**src/rtl/dram_rd_arbiter_pkg.sv**
```systemverilog
// Shared types for the DRAM read arbiter.
// FSM encodings, port ids and a grant decode helper.
package dram_rd_arbiter_pkg;

    typedef enum logic [1:0] {
        ST_IDLE = 2'd0,
        ST_BUSY = 2'd1,
        ST_DONE = 2'd2
    } state_t;

    localparam logic PORT0 = 1'b0;
    localparam logic PORT1 = 1'b1;

    // Port 1 as the reset history lets port 0 win the first contested grant.
    localparam logic RESET_LAST_GRANT = PORT1;

    function automatic logic [1:0] grant_onehot(input logic g);
        return (g == PORT1) ? 2'b10 : 2'b01;
    endfunction

endpackage

```
**src/rtl/dram_rd_arbiter_if.sv**
```systemverilog
// Bundle of the two requester ports and the DRAM read channel.
// slave = arbiter view, master = surrounding system view.
interface dram_rd_arbiter_if #(
    parameter int ADDR_W = 32,
    parameter int DATA_W = 32
);
    logic              p0_req;
    logic [ADDR_W-1:0] p0_addr;
    logic              p0_fin;
    logic [DATA_W-1:0] p0_data;

    logic              p1_req;
    logic [ADDR_W-1:0] p1_addr;
    logic              p1_fin;
    logic [DATA_W-1:0] p1_data;

    logic              mem_rd_req;
    logic [ADDR_W-1:0] mem_rd_addr;
    logic              mem_rd_fin;
    logic [DATA_W-1:0] mem_rd_data;

    modport slave (
        input  p0_req, p0_addr,
        input  p1_req, p1_addr,
        input  mem_rd_fin, mem_rd_data,
        output p0_fin, p0_data,
        output p1_fin, p1_data,
        output mem_rd_req, mem_rd_addr
    );

    modport master (
        output p0_req, p0_addr,
        output p1_req, p1_addr,
        output mem_rd_fin, mem_rd_data,
        input  p0_fin, p0_data,
        input  p1_fin, p1_data,
        input  mem_rd_req, mem_rd_addr
    );

endinterface

```
**src/rtl/dram_rd_arbiter_rr_pick2.sv**
```systemverilog
// Combinational two-way winner select.
// Round-robin or fixed priority (port 0) when both request.
module dram_rd_arbiter_rr_pick2
    import dram_rd_arbiter_pkg::*;
#(
    parameter bit RR_ENABLE = 1'b1
) (
    input  logic [1:0] i_req,
    input  logic       i_last_grant,
    output logic       o_valid,
    output logic       o_grant
);

    always_comb begin
        o_valid = |i_req;
        o_grant = PORT0;
        unique case (i_req)
            2'b11:   o_grant = RR_ENABLE ? ~i_last_grant : PORT0;
            2'b10:   o_grant = PORT1;
            default: o_grant = PORT0;
        endcase
    end

endmodule

```
**src/rtl/dram_rd_arbiter.sv**
```systemverilog
// Two-port read arbiter in front of the single DRAM read channel.
// Port 0 is instruction fetch, port 1 the load unit.
module dram_rd_arbiter
    import dram_rd_arbiter_pkg::*;
#(
    parameter int ADDR_W    = 32,
    parameter int DATA_W    = 32,
    parameter bit RR_ENABLE = 1'b1
) (
    input  logic clk,
    input  logic reset,
    dram_rd_arbiter_if.slave bus
);

    state_t            r_state;
    logic              r_grant;
    logic              r_last_grant;
    logic              r_mem_req;
    logic [ADDR_W-1:0] r_mem_addr;
    logic              r_p0_fin;
    logic              r_p1_fin;
    logic [DATA_W-1:0] r_p0_data;
    logic [DATA_W-1:0] r_p1_data;

    logic [1:0]        w_req;
    logic              w_valid;
    logic              w_pick;
    logic [ADDR_W-1:0] w_pick_addr;
    logic [1:0]        w_fin_sel;

    assign w_req = {bus.p1_req, bus.p0_req};

    dram_rd_arbiter_rr_pick2 #(
        .RR_ENABLE(RR_ENABLE)
    ) u_rr_pick2 (
        .i_req       (w_req),
        .i_last_grant(r_last_grant),
        .o_valid     (w_valid),
        .o_grant     (w_pick)
    );

    assign w_pick_addr = (w_pick == PORT1) ? bus.p1_addr : bus.p0_addr;
    assign w_fin_sel   = grant_onehot(r_grant);

    // DONE is a dead cycle so the requester can drop req before IDLE looks again.
    always_ff @(posedge clk or posedge reset) begin
        if (reset) begin
            r_state      <= ST_IDLE;
            r_grant      <= PORT0;
            r_last_grant <= RESET_LAST_GRANT;
            r_mem_req    <= 1'b0;
            r_mem_addr   <= '0;
            r_p0_fin     <= 1'b0;
            r_p1_fin     <= 1'b0;
            r_p0_data    <= '0;
            r_p1_data    <= '0;
        end else begin
            unique case (r_state)
                ST_IDLE: begin
                    r_p0_fin <= 1'b0;
                    r_p1_fin <= 1'b0;
                    if (w_valid) begin
                        r_grant      <= w_pick;
                        r_last_grant <= w_pick;
                        r_mem_addr   <= w_pick_addr;
                        r_mem_req    <= 1'b1;
                        r_state      <= ST_BUSY;
                    end else begin
                        r_mem_req <= 1'b0;
                    end
                end
                ST_BUSY: begin
                    if (bus.mem_rd_fin) begin
                        r_mem_req <= 1'b0;
                        if (w_fin_sel[0]) begin
                            r_p0_data <= bus.mem_rd_data;
                            r_p0_fin  <= 1'b1;
                        end
                        if (w_fin_sel[1]) begin
                            r_p1_data <= bus.mem_rd_data;
                            r_p1_fin  <= 1'b1;
                        end
                        r_state <= ST_DONE;
                    end
                end
                ST_DONE: begin
                    r_p0_fin <= 1'b0;
                    r_p1_fin <= 1'b0;
                    r_state  <= ST_IDLE;
                end
                default: begin
                    r_mem_req <= 1'b0;
                    r_p0_fin  <= 1'b0;
                    r_p1_fin  <= 1'b0;
                    r_state   <= ST_IDLE;
                end
            endcase
        end
    end

    assign bus.mem_rd_req  = r_mem_req;
    assign bus.mem_rd_addr = r_mem_addr;
    assign bus.p0_fin      = r_p0_fin;
    assign bus.p0_data     = r_p0_data;
    assign bus.p1_fin      = r_p1_fin;
    assign bus.p1_data     = r_p1_data;

endmodule
```
**src/flat_wrapper.sv**
```systemverilog
// flat-port wrapper written by rule: the top's interface ports become plain ports
module dram_rd_arbiter_flat import dram_rd_arbiter_pkg::*;
#(
    parameter int ADDR_W    = 32,
    parameter int DATA_W    = 32,
    parameter bit RR_ENABLE = 1'b1
)
  (clk, reset, bus_p0_req, bus_p0_addr, bus_p1_req, bus_p1_addr, bus_mem_rd_fin, bus_mem_rd_data, bus_p0_fin, bus_p0_data, bus_p1_fin, bus_p1_data, bus_mem_rd_req, bus_mem_rd_addr);
  dram_rd_arbiter_if #(.ADDR_W(ADDR_W), .DATA_W(DATA_W)) bus_i ();
  input  logic clk;
  input  logic reset;
  input wire logic [$bits(bus_i.p0_req)-1:0] bus_p0_req;
  input wire logic [$bits(bus_i.p0_addr)-1:0] bus_p0_addr;
  input wire logic [$bits(bus_i.p1_req)-1:0] bus_p1_req;
  input wire logic [$bits(bus_i.p1_addr)-1:0] bus_p1_addr;
  input wire logic [$bits(bus_i.mem_rd_fin)-1:0] bus_mem_rd_fin;
  input wire logic [$bits(bus_i.mem_rd_data)-1:0] bus_mem_rd_data;
  output wire logic [$bits(bus_i.p0_fin)-1:0] bus_p0_fin;
  output wire logic [$bits(bus_i.p0_data)-1:0] bus_p0_data;
  output wire logic [$bits(bus_i.p1_fin)-1:0] bus_p1_fin;
  output wire logic [$bits(bus_i.p1_data)-1:0] bus_p1_data;
  output wire logic [$bits(bus_i.mem_rd_req)-1:0] bus_mem_rd_req;
  output wire logic [$bits(bus_i.mem_rd_addr)-1:0] bus_mem_rd_addr;
  assign bus_i.p0_req = bus_p0_req;
  assign bus_i.p0_addr = bus_p0_addr;
  assign bus_i.p1_req = bus_p1_req;
  assign bus_i.p1_addr = bus_p1_addr;
  assign bus_i.mem_rd_fin = bus_mem_rd_fin;
  assign bus_i.mem_rd_data = bus_mem_rd_data;
  assign bus_p0_fin = bus_i.p0_fin;
  assign bus_p0_data = bus_i.p0_data;
  assign bus_p1_fin = bus_i.p1_fin;
  assign bus_p1_data = bus_i.p1_data;
  assign bus_mem_rd_req = bus_i.mem_rd_req;
  assign bus_mem_rd_addr = bus_i.mem_rd_addr;
  dram_rd_arbiter #(.ADDR_W(ADDR_W), .DATA_W(DATA_W), .RR_ENABLE(RR_ENABLE)) u_core (.clk(clk), .reset(reset), .bus(bus_i));
endmodule
```
**config.mk**
```make
export PLATFORM = asap7
export DESIGN_NAME = dram_rd_arbiter_flat
export DESIGN_NICKNAME = d
export VERILOG_FILES = /design/src/rtl/dram_rd_arbiter_pkg.sv /design/src/rtl/dram_rd_arbiter_if.sv /design/src/rtl/dram_rd_arbiter_rr_pick2.sv /design/src/rtl/dram_rd_arbiter.sv /design/src/flat_wrapper.sv
export SDC_FILE = /design/constraint.sdc
export NUM_CORES = 1
export LEC_CHECK = 0
export BUFFER_PORTS_ARGS = -buffer_cell BUFx2_ASAP7_75t_R
export CORE_MARGIN = 1
export CORE_UTILIZATION = 45
export CORNER = TC
export CTS_BUF_LIST = BUFx8_ASAP7_75t_R
export CTS_CLUSTER_SIZE = 10
export DETAILED_ROUTE_END_ITERATION = 12
export GPL_TIMING_DRIVEN = 0
export PLACE_DENSITY = 0.79
export RECOVER_POWER = 25
export SETUP_SLACK_MARGIN = 15.0
export SLEW_MARGIN = 25
export SYNTH_ARGS = -nofsm -noshare
export SYNTH_HDL_FRONTEND = slang
export SYNTH_SLANG_ARGS = --single-unit
```
**constraint.sdc**
```tcl
# times in ps, capacitances in fF
create_clock -name clk -period 770 [get_ports clk]
set_clock_uncertainty 10 [all_clocks]
set_input_delay 154 -clock clk [delete_from_list [all_inputs] [get_ports clk]]
set_output_delay 154 -clock clk [all_outputs]
set_load 2 [all_outputs]
```
==> flow_metrics.env <==
export IMPL_cpMaxStageDelayCell="INVx1"
export IMPL_slew_headroom_pct=-9.28
export IMPL_drt_wl_total_um=1610
export IMPL_power_internal_uw=541
export IMPL_cap_violations=0
export IMPL_nets=893
export IMPL_reg2reg_slack_ps=511
export IMPL_cts_tree="built"
export IMPL_vias=5348
export IMPL_max_freq_ghz=2.45
export IMPL_drc=0
export IMPL_h_tree_depth=3
export IMPL_synth_area_leaders="DFFASRHQNx1, OA21x2, NAND2x1"
export IMPL_clock_sinks=103
export IMPL_clockPowerShare_pct=12.6
export IMPL_tightest_slew_ps=350
export IMPL_ir_worst_vdd_v=0.00209
export IMPL_crit_start="reset"
export IMPL_violations="slew limit"
export IMPL_seq_power_share_pct=38.6
export IMPL_start_util_pct=45.8
export IMPL_synth_largest_area_cell="DFFASRHQNx1"
export IMPL_setup_viol=0
export IMPL_wl_per_cell_um=1.81
export IMPL_vias_per_cell=6.02
export IMPL_yosysWarnings=1
export IMPL_path_common_cell="BUFx2"
export IMPL_path_class="primary input to asynchronous set/reset pin"
export IMPL_min_period_ps=409
export IMPL_dp_slack_ps=424
export IMPL_p_leak_nw=65.5
export IMPL_yosysSeqAreaShare_pct=55.1
export IMPL_final_cell_area_um2=95.0
export IMPL_drt_pass1_iterations=2
export IMPL_synth_seq_cells=103
export IMPL_fin_total_pwr_uw=834
export IMPL_cts_buffers=9
export IMPL_status="complete, but fails checks"
export IMPL_fp_coreArea_um2=155
export IMPL_synth_area_um2=70.9
export IMPL_p_per_area_mw_per_mm2=8780
export IMPL_cts_repair_resized=0
export IMPL_tns_ps=0
export IMPL_r2r_end="u_core.bus.p0_data[11]"
export IMPL_grt_pass1_vias=5267
export IMPL_path_cells="BUFx2, INVx1, BUFx2"
export IMPL_post_dp_cell_area_um2=93.3
export IMPL_layout_common_cells="BUFx2, INVx1, DFFASRHQNx1, TIEHIx1, NAND2x1"
export IMPL_hold_class="flip-flop to flip-flop"
export IMPL_drt_iter0_markers=96
export IMPL_path_clk_slew_ps=19
export IMPL_switchingPower_uw=293
export IMPL_die_w_um=14.6
export IMPL_hold_violations=0
export IMPL_layout_drive_gt1_share_pct=47.2
export IMPL_gp_congestion=0.591
export IMPL_dr_wl_m4_um=220
export IMPL_synth_area_per_cell_um2=0.148
export IMPL_final_common_cell="BUFx2"
export IMPL_path_max_fanout=41
export IMPL_synth_ff_type="DFFASRHQNx1"
export IMPL_gr_total_overflow=0
export IMPL_wl_m3_um=724
export IMPL_setup_worst_path_end_class="asynchronous set/reset pin"
export IMPL_postCtsSetupBuffers=0
export IMPL_r2r_start="u_core.r_state[1]"
export IMPL_io_pins=200
export IMPL_die_area_um2=212
export IMPL_crit_path_start_kind="primary input"
export IMPL_finalMaxSlewViolations=42
export IMPL_arrival_ps=437
export IMPL_ctsHoldBuffers=0
export IMPL_antenna_cells=0
export IMPL_hpwl_um=1260
export IMPL_drt_m2_wl_um=556
export IMPL_netlist_instances=478
export IMPL_grt_pass1_wl_um=2550
export IMPL_clock_path_buffers=2
export IMPL_insertion_delay_ps=55
export IMPL_rsz0062_at_grt="no"
export IMPL_root_buffer="BUFx8"
export IMPL_crit_required_ps=798
export IMPL_die_h_um=14.6
export IMPL_synthArstFlopShare_pct=100
export IMPL_area_growth_syn_to_layout_pct=34.0
export IMPL_fin_ws_ps=361
export IMPL_rows=46
export IMPL_synth_top_cell_area_share_pct=55.1
export IMPL_grtUsageTotal_pct=9.39
export IMPL_p_sw_share_pct=35.2
export IMPL_final_antenna_net_count=0
export IMPL_grt_max_degree=42
export IMPL_synth_cell_types=17
export IMPL_portBuffers=199
export IMPL_endpoint="u_core.r_last_grant"
export IMPL_fin_crit_sh_pct=53.1
export IMPL_combinationalPowerShare_pct=48.9
export IMPL_cpPeakStageDelay_ps=145
export IMPL_r2r_cells=6
-- flip-flops by register name (all words and copies together), names as in the netlist --
name	cells
u_core.r_grant	1
u_core.bus.p0_fin	1
u_core.bus.p1_fin	1
u_core.bus.p0_data	32
u_core.bus.mem_rd_req	1
u_core.r_state	2
u_core.bus.mem_rd_addr	32
u_core.bus.p1_data	32
u_core.r_last_grant	1
-- worst max-delay path: cells and delay by family --
kind	cells	cell delay (ps)
buffers and inverters	3	271
-- how the worst min path moves through the flow --
stage	slack [ps]	from	cells after the start	end
floorplan	45	u_core.bus.p0_fin	1	u_core.bus.p0_fin
global placement	47	u_core.bus.p0_fin	1	u_core.bus.p0_fin
detailed placement	48	u_core.bus.p1_fin	1	u_core.bus.p1_fin
CTS	47	u_core.bus.p1_fin	1	u_core.bus.p1_fin
global route	48	u_core.bus.p0_fin	1	u_core.bus.p0_fin
finish	47	u_core.bus.p1_fin	1	u_core.bus.p1_fin
-- stage by stage --
step	hold WS [ps]	utilization, %	std cells
after floorplan	45.0	-	580
after global placement	47.0	59.7	871
after detailed placement	47.9	60.2	873
after CTS	47.4	61.7	889
after global routing	48.4	61.3	889
final	46.7	61.3	889
-- Yosys cell counts, types with 2 or more instances --
master       count
BUFx2           13
OA21x2          66
DFFASRHQNx1    103
INVx1          104
AO21x1          33
BUFx6f           2
BUFx12f          4
OAI21x1          7
AND2x2          33
OA22x2          32
NAND2x1         67
BUFx3            8
OR4x1            2
-- power groups by stage --
stage	registers [mW]	clock network, mW	logic, mW
finish	0.322	0.105	0.408
global route	0.326	0.111	0.429
CTS	0.322	0.107	0.412
detailed placement	0.326	0	0.410
global placement	0.326	0	0.405
floorplan	0.321	0	0.292
-- layer usage --
metal / GRT usage [%] / share of wire, % / up-vias
M2: 20.1 / 34 / 2824
M7: 0 / 0 / -
M4: 4.85 / 14 / 114
M1: - / - / 2005
M5: 4.56 / 6.9 / 0
M3: 17.2 / 45 / 405
M6: 0 / 0 / 0
-- logic make-up after synthesis --
kind of cell    after synthesis  synth area share, %
compound gates              138                 21.3
other cells                   1               0.0617
simple gates                104                 12.9
buf+inv                     132                 10.7
flops                       103                 55.1
-- area by class of cell --
cell class / count / area, um2
Sequential cell: 103 / 39.0
Clock buffer: 11 / 1.92
Multi-Input combinational cell: 242 / 24.2
Timing Repair Buffer: 201 / 14.7
Tie cell: 103 / 4.51
Fill cell: 821 / 59.9
Clock inverter: 5 / 0.379
Inverter: 105 / 4.61
Tap cell: 92 / 2.68
Buffer: 27 / 2.99
No activity file was read; power rests on OpenSTA's default activity.
